$ cat config.mk
export PLATFORM = ihp-sg13g2
export DESIGN_NAME = fetch_seq_ctrl
export DESIGN_NICKNAME = d
export VERILOG_FILES = /design/src/rtl/fetch_seq_ctrl_pkg.sv /design/src/rtl/fetch_seq_ctrl_md_busy_timer.sv /design/src/rtl/fetch_seq_ctrl.sv
export SDC_FILE = /design/constraint.sdc
export NUM_CORES = 1
export LEC_CHECK = 0
export ABC_AREA = 1
export BUFFER_PORTS_ARGS = -buffer_cell sg13g2_buf_2
export CAP_MARGIN = 30
export CORE_MARGIN = 17
export CORE_UTILIZATION = 35
export DETAILED_ROUTE_END_ITERATION = 8
export PLACE_DENSITY_LB_ADDON = 0.25
export SETUP_SLACK_MARGIN = 0.02
export SYNTH_ARGS = -nofsm -noshare
export SYNTH_HDL_FRONTEND = slang
export SYNTH_HIERARCHICAL = 1
export SYNTH_SLANG_ARGS = --single-unit
export TNS_END_PERCENT = 100
$ cat constraint.sdc
create_clock -name clk -period 2.6 [get_ports clk]
set_clock_uncertainty 0.1 [all_clocks]
set_input_delay 0.13 -clock clk [delete_from_list [all_inputs] [get_ports clk]]
set_output_delay 0.13 -clock clk [all_outputs]
set_load 0.005 [all_outputs]
$ cat src/rtl/fetch_seq_ctrl_pkg.sv
// Shared constants and types for the fetch sequencing controller.
package fetch_seq_ctrl_pkg;

   localparam int unsigned MULT_CYCLES = 5;
   localparam int unsigned DIV_CYCLES  = 10;
   localparam logic [31:0] RESET_PC    = 32'h0000_3000;
   localparam int unsigned MD_CNT_W    = 4;

   // Multiply/divide occupancy state.
   typedef enum logic {
      StIdle = 1'b0,
      StBusy = 1'b1
   } md_state_e;

   // Initial down-counter value for an issued operation (0 = mult, 1 = div).
   function automatic logic [MD_CNT_W-1:0] md_load_count(input logic op);
      return op ? MD_CNT_W'(DIV_CYCLES) : MD_CNT_W'(MULT_CYCLES);
   endfunction

endpackage

$ cat src/rtl/fetch_seq_ctrl_md_busy_timer.sv
// Tracks how long the multiply/divide unit stays busy after an issue pulse.
module md_busy_timer
   import fetch_seq_ctrl_pkg::*;
(
   input  logic clk,
   input  logic reset,
   input  logic md_start,
   input  logic md_op,
   output logic md_busy
);

   md_state_e             state_q, state_d;
   logic [MD_CNT_W-1:0]   cnt_q, cnt_d;

   // Next state: load on issue from idle, count down while busy; re-issues while busy are ignored.
   always_comb begin
      state_d = state_q;
      cnt_d   = cnt_q;
      case (state_q)
         StIdle: begin
            if (md_start) begin
               cnt_d   = md_load_count(md_op);
               state_d = StBusy;
            end
         end
         StBusy: begin
            if (cnt_q == MD_CNT_W'(1)) begin
               cnt_d   = '0;
               state_d = StIdle;
            end else begin
               cnt_d = cnt_q - MD_CNT_W'(1);
            end
         end
         default: begin
            cnt_d   = '0;
            state_d = StIdle;
         end
      endcase
   end

   // State and counter registers; reset aborts any operation in flight.
   always_ff @(posedge clk) begin
      if (reset) begin
         state_q <= StIdle;
         cnt_q   <= '0;
      end else begin
         state_q <= state_d;
         cnt_q   <= cnt_d;
      end
   end

   // Busy flag is the registered state itself.
   always_comb begin
      md_busy = (state_q == StBusy);
   end

endmodule

$ cat src/rtl/fetch_seq_ctrl.sv
// Fetch sequencing: PC update, IF/ID enable and ID/EX bubble control, including
// stalls for the hazard unit and for HI/LO consumers while mult/div is busy.
module fetch_seq_ctrl
   import fetch_seq_ctrl_pkg::*;
(
   input  logic        clk,
   input  logic        reset,
   input  logic [31:0] pc_cur,
   input  logic        redirect,
   input  logic [31:0] redirect_target,
   input  logic        hazard_stall,
   input  logic        md_start,
   input  logic        md_op,
   input  logic        md_use,
   output logic        pc_update,
   output logic [31:0] pc_next,
   output logic        ifid_en,
   output logic        idex_flush,
   output logic        md_busy
);

   logic md_stall;
   logic stall;

   md_busy_timer u_md_busy_timer (
      .clk      (clk),
      .reset    (reset),
      .md_start (md_start),
      .md_op    (md_op),
      .md_busy  (md_busy)
   );

   // Stall sources: hazard unit, or an ID-stage HI/LO user while mult/div is busy or issuing.
   always_comb begin
      md_stall = md_use & (md_busy | md_start);
      stall    = hazard_stall | md_stall;
   end

   // Pipeline enables; reset holds the front end with a bubble in ID/EX.
   always_comb begin
      pc_update  = 1'b0;
      ifid_en    = 1'b0;
      idex_flush = 1'b1;
      if (!reset && !stall) begin
         pc_update  = 1'b1;
         ifid_en    = 1'b1;
         idex_flush = 1'b0;
      end
   end

   // Next PC: word-aligned redirect target or sequential; no flush, the delay slot executes.
   // When stalled pc_update is low, so the redirect choice here has no effect.
   always_comb begin
      if (reset) begin
         pc_next = RESET_PC;
      end else if (redirect) begin
         pc_next = redirect_target & 32'hFFFF_FFFC;
      end else begin
         pc_next = pc_cur + 32'd4;
      end
   end

endmodule

==> impl_metrics.py, run 1 <==
metrics = {
    "timing": {
        "slew_headroom_pct": 92.6,
        "period_minus_slack_ns": 2.56,
        "grt_setup_unrepaired": "true",
        "fmax_mhz": 390,
        "fin_crit_sh_pct": 98.6,
        "drv_fanout": 0,
        "worstMarginPinSlew_ns": 0.185,
        "slew_viol_final": 0,
        "finalSetupTns_ns": 0,
        "final_hold_viol_count": 0,
        "setup_slack_ns": 0.0358,
        "setup_violations": 0,
    },
    "detailed_routing": {
        "drt-initial-drc-count": 93,
        "firstDrtPassIters": 4,
        "wl_metal4_um": 255,
        "highest_layer": "Metal4",
        "avgViaCountPerCell": 4.91,
        "wl_um": 6710,
        "wl_metal2_um": 3490,
        "wl_per_cell_um": 19.5,
        "wl_metal3_um": 2960,
        "ant_nets": 0,
        "drc": 0,
        "via_count": 1690,
    },
    "synth": {
        "synth-seq-cells": 5,
        "ys.flop_type": "dfrbpq_1",
        "synth_mux_area_share_pct": 0,
        "synthSimpleGateAreaFrac_pct": 30.6,
        "synth.top_cell.area_share_pct": 15.8,
        "synthCells": 199,
        "ys_top_cells_by_area": "o21ai_1, a21oi_1, xnor2_1, dfrbpq_1, nand2_1",
        "synth_xor_area_share_pct": 13.7,
        "synth_comb_area_leader": "compound AO/OA/AOI/OAI gates",
        "synth_compound_area_share_pct": 32.5,
        "syn_avg_cell_area_um2": 10.1,
        "netlist_area_um2": 2010,
        "synth_cell_types": 26,
        "seq_area_frac_synth_pct": 12.2,
        "yosys_warnings": 4,
        "synth_top_cell_by_area": "o21ai_1",
    },
    "power": {
        "internal_power_uw": 236,
        "ir_drop_uv": 566,
        "p_leak_nw": 144,
        "power.share.sequential_pct": 35.5,
        "p_switching_uw": 96.5,
        "p_comb_share_pct": 45.2,
        "power_density_nw_per_um2": 98.8,
        "p_clk_share_pct": 19.3,
        "swShare_pct": 29.0,
    },
    "floorplan": {
        "dieArea_um2": 12100,
        "die_x_um": 110,
        "start_util_pct": 37.2,
        "fp.dieH_um": 110,
        "std_cell_rows": 19,
        "core_area_um2": 5410,
        "pin_count": 107,
        "n_tap_cell": 0,
    },
    "hold_path": {
        "hp-class": "in -> reg",
        "whs_path_depth": 3,
    },
    "global_route": {
        "antenna_found_initial": 0,
        "overflow": 0,
        "grt_start_max_net_pins": 9,
        "first_global_vias": 1607,
        "track_usage_pct": 6.93,
        "grt_pass1_wl_um": 9570,
    },
    "cts": {
        "clock_path_buffers": 2,
        "cts_buffers": 3,
        "cts_tree": "done",
        "holdBufCountCts": 0,
        "clock-root-buffer": "buf_4",
        "cts_max_level": 1,
        "clock_latency_ns": 0.16,
        "cts_sinks": 5,
        "clkTransAtPathRegs_ns": 0.03,
    },
    "flow_run": {
        "maxCapViolCount": 0,
    },
    "setup_path": {
        "critical_path_required_ns": 2.37,
        "ff2ff_setup_slack_ns": 1.73,
        "crit_end": "pc_next[12]",
        "reg2reg_from": "u_md_busy_timer/md_busy$_SDFF_PP0_",
        "crit_path_start_kind": "input pin",
        "crit_path_max_fanout": 3,
        "crit_arrival_ns": 2.33,
        "crit_type": "in -> out",
        "cp-end-kind": "output pin",
        "crit_start": "pc_cur[3]",
        "reg2reg_depth": 6,
        "reg2reg_to": "u_md_busy_timer/cnt_q[0]$_SDFFE_PP0P_",
    },
    "layout": {
        "fill_cells": 337,
        "nets": 416,
        "instances_no_fill": 344,
        "num_antenna_cells": 0,
        "drive_gt1_share_pct": 36.3,
        "syn_to_final_growth_pct": 67.0,
    },
    "placement": {
        "io_buffers": 104,
        "dp_hpwl_um": 5570,
        "place_congestion": 0.598,
        "dpl.cell_count": 313,
        "preCtsSetupSlack_ns": -0.0408,
    },
    "outcome": {
        "outcome": "finished, final reports clean",
    },
}
-- stage by stage --
step | cell area, µm² | util, % | hold WS [ns] | power, mW
6_report | 3360 | 62.2 | 0.119 | 0.332
3_3_place_gp | 3030 | 56.0 | 0.207 | 0.261
5_1_grt | 3360 | 62.2 | 0.139 | 0.358
3_5_place_dp | 3030 | 56.0 | 0.225 | 0.263
2_1_floorplan | 2040 | - | 0.0827 | 0.185
4_1_cts | 3110 | 57.4 | 0.122 | 0.329
-- layout make-up --
class                           instances  area (µm²)  share of cell area, %
Multi-Input combinational cell        158        1550                   46.2
Sequential cell                         5         245                   7.28
Clock buffer                            3        43.5                   1.29
Timing Repair Buffer                  147        1340                   39.8
Tie cell                                5        36.3                   1.08
Clock inverter                          1        5.44                  0.162
Inverter                               25         140                   4.15
-- power by group through the flow --
| stage | clock (mW) | combinational [mW] | sequential [mW] |
|---|---|---|---|
| detailed placement | 0 | 0.145 | 0.119 |
| global placement | 0 | 0.143 | 0.118 |
| finish | 0.0643 | 0.150 | 0.118 |
| floorplan | 0 | 0.0677 | 0.118 |
| global route | 0.0718 | 0.168 | 0.118 |
| CTS | 0.0654 | 0.145 | 0.118 |
-- sequential cells by signal (all words and copies together), names as in the netlist --
name and flops:
u_md_busy_timer/cnt_q 4, u_md_busy_timer/md_busy 1
-- critical path, stage by stage --
cell and delay, ns:
buf_8 0.05, nand3_1 0.10, nor3_2 0.13, nand4_1 0.19, nor3_2 0.15, buf_1 0.09
buf_1 0.07, buf_1 0.07, buf_1 0.07, buf_1 0.07, buf_1 0.06, buf_1 0.07
buf_1 0.08, buf_1 0.08, buf_1 0.08, buf_1 0.08, buf_1 0.07, buf_1 0.06
buf_1 0.06, buf_1 0.06, buf_1 0.07, buf_1 0.07, buf_1 0.07, buf_2 0.07
nor2_2 0.03, o21ai_1 0.09, buf_2 0.11
-- per-layer routing --
metal | track usage, % | vias to the layer above
Metal1 | - | 950
Metal2 | 17.2 | 707
Metal3 | 11.2 | 33
Metal4 | 0 | 0
Metal5 | 0 | -
-- synth_stat cells (2+ instances only) --
cell	number
a21oi_1	33
buf_1	9
dfrbpq_1	5
inv_1	23
inv_2	2
nand2_1	23
nand2_2	2
nand2b_1	7
nand3_1	3
nand4_1	5
nor2_1	12
nor2_2	3
nor2b_1	4
nor3_2	5
o21ai_1	35
xnor2_1	18
-- cells by family after synthesis --
logic type | after synthesis
xor+xnor | 19
flops | 5
compound gates | 71
other cells | 1
simple gates | 68
buf+inv | 35
-- what timing repair did --
| action | in CTS | in global routing |
|---|---|---|
| resized for setup | 0 | 7 |
| endpoints found under the setup margin | 4 | 7 |
| pin swaps | 2 | 12 |
| setup buffers | 2 | 25 |
-- worst min path at each step --
| stage | slack (ns) | start | end |
|---|---|---|---|
| finish | 0.12 | md_start | u_md_busy_timer/cnt_q[1]$_SDFFE_PP0P_ |
| global route | 0.14 | md_start | u_md_busy_timer/cnt_q[1]$_SDFFE_PP0P_ |
| CTS | 0.12 | md_start | u_md_busy_timer/cnt_q[1]$_SDFFE_PP0P_ |
| detailed placement | 0.23 | u_md_busy_timer/cnt_q[2]$_SDFFE_PP0P_ | u_md_busy_timer/cnt_q[2]$_SDFFE_PP0P_ |
| global placement | 0.21 | u_md_busy_timer/cnt_q[2]$_SDFFE_PP0P_ | u_md_busy_timer/cnt_q[2]$_SDFFE_PP0P_ |
| floorplan | 0.08 | reset | u_md_busy_timer/cnt_q[1]$_SDFFE_PP0P_ |
-- layout by cell type, fill, tap and decap left out --
cell type	n
xor2_1	1
nand2_2	2
o21ai_1	35
nand4_1	5
buf_4	3
nor2_2	4
buf_2	102
a21oi_1	33
nor2_1	11
nor2b_2	2
nor3_2	5
nor4_1	1
inv_2	2
inv_1	24
nand2b_1	7
buf_1	41
tiehi	5
a21o_1	1
xnor2_1	18
a22oi_1	1
buf_16	1
nor2b_1	3
nor3_1	1
dfrbpq_1	5
nand3_1	3
nand2_1	23
buf_8	3
nand3b_1	1
a21oi_2	1
Note: power is estimated with default switching activity, not from simulation.
==> run 2: changes to the inputs <==
BUFFER_PORTS_ARGS = -buffer_cell sg13g2_buf_4   (was -buffer_cell sg13g2_buf_2)
==> impl_metrics.py, run 2 (synthesis results as in run 1) <==
metrics = {
    "floorplan": {
        "n_tap_cell": 0,
        "pin_count": 107,
        "dieArea_um2": 12100,
        "std_cell_rows": 19,
        "core_area_um2": 5410,
        "die_x_um": 110,
        "fp.dieH_um": 110,
        "start_util_pct": 37.2,
    },
    "power": {
        "ir_drop_uv": 773,
        "power_density_nw_per_um2": 95.4,
        "total_power_uw": 380,
        "p_leak_nw": 124,
    },
    "timing": {
        "final_hold_viol_count": 0,
        "worstMarginPinSlew_ns": 0.170,
        "slew_viol_final": 0,
        "whs_ns": 0.114,
        "fin_crit_sh_pct": 102,
        "grt_setup_unrepaired": "true",
        "setup_slack_ns": -0.0640,
        "setup_violations": 1,
        "drv_fanout": 0,
        "fmax_mhz": 375,
        "period_minus_slack_ns": 2.66,
        "slew_headroom_pct": 93.2,
    },
    "flow_run": {
        "maxCapViolCount": 0,
    },
    "global_route": {
        "first_global_vias": 1659,
        "grt_start_max_net_pins": 9,
        "grt_pass1_wl_um": 10600,
        "antenna_found_initial": 0,
        "metal3_usage_pct": 12.3,
        "top_usage_layer": "Metal2",
        "grt_use_metal2_pct": 19.4,
        "track_usage_pct": 7.71,
        "overflow": 0,
        "gr-usage-metal4_pct": 0,
    },
    "setup_path": {
        "crit_top_cell": "buf_1",
        "crit_arrival_ns": 2.43,
        "cp-end-kind": "output pin",
        "critPathMaxStageDelay_ns": 0.12,
        "reg2reg_from": "u_md_busy_timer/md_busy$_SDFF_PP0_",
        "crit_path_start_kind": "input pin",
        "crit_path_max_fanout": 3,
        "cp_slowest_cell": "nand3_1",
        "critical_path_required_ns": 2.37,
        "crit_type": "in -> out",
        "crit_start": "pc_cur[3]",
    },
    "placement": {
        "place_area_um2": 3600,
        "dp_hpwl_um": 6050,
        "io_buffers": 104,
        "preCtsSetupSlack_ns": -0.0711,
        "place_congestion": 0.589,
    },
    "detailed_routing": {
        "firstDrtPassIters": 4,
        "drt-initial-drc-count": 121,
        "via_count": 1748,
        "wl_per_cell_um": 21.7,
        "drc": 0,
        "wl_um": 7640,
        "avgViaCountPerCell": 4.97,
        "ant_nets": 0,
    },
    "outcome": {
        "violations": "setup timing",
        "outcome": "finished, violations left",
    },
    "hold_path": {
        "hp-class": "in -> reg",
        "holdCritStartpoint": "md_start",
    },
    "cts": {
        "holdBufCountCts": 0,
        "clock_latency_ns": 0.16,
        "clock-root-buffer": "buf_4",
        "cts_buffers": 3,
        "cts_max_level": 1,
        "cts_sinks": 5,
        "clkTransAtPathRegs_ns": 0.03,
        "clock_path_buffers": 2,
        "cts_tree": "done",
    },
    "layout": {
        "final_area_um2": 3980,
        "regMostFlops": "u_md_busy_timer/cnt_q",
        "num_antenna_cells": 0,
        "layout_commonest_cell": "buf_4",
        "syn_to_final_growth_pct": 97.7,
        "largest_reg_flops": 4,
        "fill_cells": 286,
        "mostFrequentLayoutCells": "buf_4, buf_1, o21ai_1, a21oi_1, inv_1",
        "drive_gt1_share_pct": 36.1,
        "nets": 424,
    },
}
## run 2: cell types whose count changed in the layout (fill, tap and decap cells not counted)
cell and delta:
buf_2 -100, nand2_1 -1, a21oi_2 +2, a21oi_1 -2, nor2_2 -1, nor2b_2 -1, buf_1 +7, nor2b_1 +1
nand2_2 +1, nor2_1 +1, buf_4 +101
## run 2: path summary, 6_finish.rpt
| path | to | slack, ns | depth (start not counted) |
|---|---|---|---|
| setup / recovery | pc_next[6] | -0.06 | 32 |
| hold reg to reg | u_md_busy_timer/cnt_q[2]$_SDFFE_PP0P_ | 0.22 | 2 |
| setup reg to reg | u_md_busy_timer/cnt_q[0]$_SDFFE_PP0P_ | 1.71 | 6 |
| hold / removal | u_md_busy_timer/cnt_q[1]$_SDFFE_PP0P_ | 0.11 | 3 |
## run 2: power by group
group	switching (mW)	internal (mW)
combinational	0.0785	0.119
sequential	0.00448	0.113
clock	0.0212	0.0431
total	0.104	0.275
## run 2: worst max-delay path, delay by kind of cell
| kind | cells | cell delay, ns |
|---|---|---|
| buf+inv | 28 | 1.95 |
| simple gates | 2 | 0.19 |
| compound gates | 2 | 0.16 |
## run 2: routing by layer
layer / part of all wire, % / wire length, µm
Metal4: 1.6 / 125
Metal2: 56 / 4290
Metal5: 0 / 0
Metal3: 42 / 3230
## run 2: repair_timing
action / CTS / global route
endpoints found under the hold margin: 0 / 0
setup buffers: 2 / 32
endpoints found under the setup margin: 4 / 7
gates resized for setup: 0 / 8
pin swaps: 2 / 11
## run 2: through the flow
step / utilization (%) / std cells / setup TNS (ns)
finish: 73.6 / 352 / -0.0640
global route: 73.6 / 352 / -0.991
CTS: 68.0 / 320 / -0.00211
detailed placement: 66.5 / 314 / -0.220
global placement: 66.5 / 314 / 0
floorplan: - / 203 / 0
## run 2: final cells by class
class	instances	area (µm²)	area share, %
Clock inverter	1	5.44	0.137
Tie cell	5	36.3	0.912
Sequential cell	5	245	6.15
Clock buffer	3	43.5	1.09
Multi-Input combinational cell	158	1560	39.2
Inverter	25	140	3.51
Timing Repair Buffer	155	1950	49.0
==> run 3: changes to the inputs <==
PLACE_DENSITY = 0.69   (was default)
PLACE_DENSITY_LB_ADDON = default   (was 0.25)
==> impl_metrics.py, run 3 (synthesis results as in run 1) <==
metrics = {
    "global_route": {
        "antenna_found_initial": 0,
        "first_global_vias": 1775,
        "overflow": 0,
        "track_usage_pct": 8.12,
        "grt_pass1_wl_um": 11000,
        "grt_start_max_net_pins": 9,
    },
    "timing": {
        "worstMarginPinSlew_ns": 0.178,
        "drv_fanout": 0,
        "fin_crit_sh_pct": 100,
        "slew_viol_final": 0,
        "slew_headroom_pct": 92.9,
        "grt_setup_unrepaired": "true",
        "period_minus_slack_ns": 2.61,
        "fmax_mhz": 383,
        "final_hold_viol_count": 0,
        "setup_violations": 1,
        "setup_slack_ns": -0.0120,
    },
    "power": {
        "power_density_nw_per_um2": 95.0,
        "total_power_uw": 367,
        "p_leak_nw": 131,
        "ir_drop_uv": 792,
    },
    "layout": {
        "layout_commonest_cell": "buf_4",
        "fill_cells": 281,
        "regMostFlops": "u_md_busy_timer/cnt_q",
        "drive_gt1_share_pct": 36.0,
        "nets": 416,
        "final_area_um2": 3860,
        "register_area_um2": 245,
        "multi_input_comb_area_um2": 1550,
        "syn_to_final_growth_pct": 91.6,
        "mostFrequentLayoutCells": "buf_4, buf_1, o21ai_1, a21oi_1, inv_1",
        "largest_reg_flops": 4,
        "num_antenna_cells": 0,
    },
    "detailed_routing": {
        "wl_per_cell_um": 21.9,
        "wl_metal2_um": 3960,
        "wl_metal4_um": 80,
        "drc": 0,
        "ant_nets": 0,
        "via_count": 1712,
        "drt-initial-drc-count": 50,
        "avgViaCountPerCell": 4.98,
        "wl_um": 7530,
        "wl_metal3_um": 3490,
        "firstDrtPassIters": 4,
    },
    "cts": {
        "clock_latency_ns": 0.16,
        "cts_tree": "done",
        "cts_max_level": 1,
        "holdBufCountCts": 0,
        "clock_path_buffers": 2,
        "cts_sinks": 5,
        "cts_buffers": 3,
        "clock-root-buffer": "buf_4",
        "clkTransAtPathRegs_ns": 0.03,
    },
    "placement": {
        "dp_hpwl_um": 6270,
        "io_buffers": 104,
        "place_congestion": 0.590,
        "place_area_um2": 3600,
    },
    "flow_run": {
        "maxCapViolCount": 0,
    },
    "setup_path": {
        "critical_path_required_ns": 2.37,
        "crit_path_max_fanout": 4,
        "crit_arrival_ns": 2.38,
        "cp-end-kind": "output pin",
        "crit_type": "in -> out",
        "crit_path_start_kind": "input pin",
    },
    "floorplan": {
        "n_tap_cell": 0,
        "dieArea_um2": 12100,
        "std_cell_rows": 19,
        "fp.dieH_um": 110,
        "pin_count": 107,
        "die_x_um": 110,
        "core_area_um2": 5410,
        "start_util_pct": 37.2,
    },
    "outcome": {
        "violations": "setup timing",
        "outcome": "finished, violations left",
    },
    "hold_path": {
        "hp-class": "in -> reg",
    },
}
## run 3: changes by cell type in the layout (fill, tap and decap cells not counted), sizes merged
cell,change
buf,-8
## run 3: where the power goes
| part | internal, mW | total, mW | switching, mW |
|---|---|---|---|
| clock network | 0.0431 | 0.0631 | 0.0200 |
| logic | 0.111 | 0.186 | 0.0741 |
| registers | 0.113 | 0.118 | 0.00479 |
## run 3: what timing repair did
action | CTS | global route
setup endpoints to repair | 3 | 5
setup buffers | 1 | 25
resized for setup | 0 | 0
pin swaps | 1 | 6
## run 3: worst max-delay path, cell delays in order
cell and delay, ns:
buf_4 0.07, nand3_1 0.10, nor3_2 0.11, nand4_1 0.18, buf_1 0.11, buf_1 0.07
buf_1 0.07, buf_1 0.07, buf_1 0.06, buf_1 0.07, buf_1 0.07, buf_1 0.06
buf_1 0.06, buf_1 0.06, buf_1 0.07, buf_1 0.07, buf_1 0.08, buf_1 0.07
buf_1 0.07, buf_1 0.08, buf_1 0.08, buf_1 0.08, buf_1 0.07, buf_1 0.08
o21ai_1 0.09, nand2b_1 0.07, a21oi_1 0.08, buf_4 0.11
## run 3: metal layers
metal | part of all wire, % | track usage (%)
Metal5 | 0 | 0
Metal3 | 46 | 13.8
Metal2 | 53 | 19.3
Metal4 | 1.1 | 0
## run 3: path summary, 6_finish.rpt
kind	start	to	slack, ns	depth (start not counted)
min reg2reg	u_md_busy_timer/cnt_q[2]$_SDFFE_PP0P_	u_md_busy_timer/cnt_q[2]$_SDFFE_PP0P_	0.22	2
min	md_start	u_md_busy_timer/cnt_q[1]$_SDFFE_PP0P_	0.11	3
max reg2reg	u_md_busy_timer/md_busy$_SDFF_PP0_	u_md_busy_timer/cnt_q[3]$_SDFFE_PP0P_	1.71	5
max	pc_cur[2]	pc_next[11]	-0.01	28
## run 3: cell type report
type                    count  share of cell area [%]
clock buffers               3                    1.13
tie cells                   5                   0.940
inverters                  25                    3.62
clock inverters             1                   0.141
multi-input cells         158                    40.1
repair buffers            147                    47.7
flip-flops and latches      5                    6.35
## run 3: metrics by stage
stage          utilization [%]  instances  hold slack (ns)  setup slack (ns)   TNS, ns
2_1_floorplan                -        203           0.0827             0.243         0
3_3_place_gp              66.5        314            0.204            0.0641         0
3_5_place_dp              66.5        314            0.212          -0.00724  -0.00724
4_1_cts                   67.9        319            0.109            0.0365         0
5_1_grt                   71.3        344            0.117            -0.189    -0.679
6_report                  71.3        344            0.113           -0.0120   -0.0120
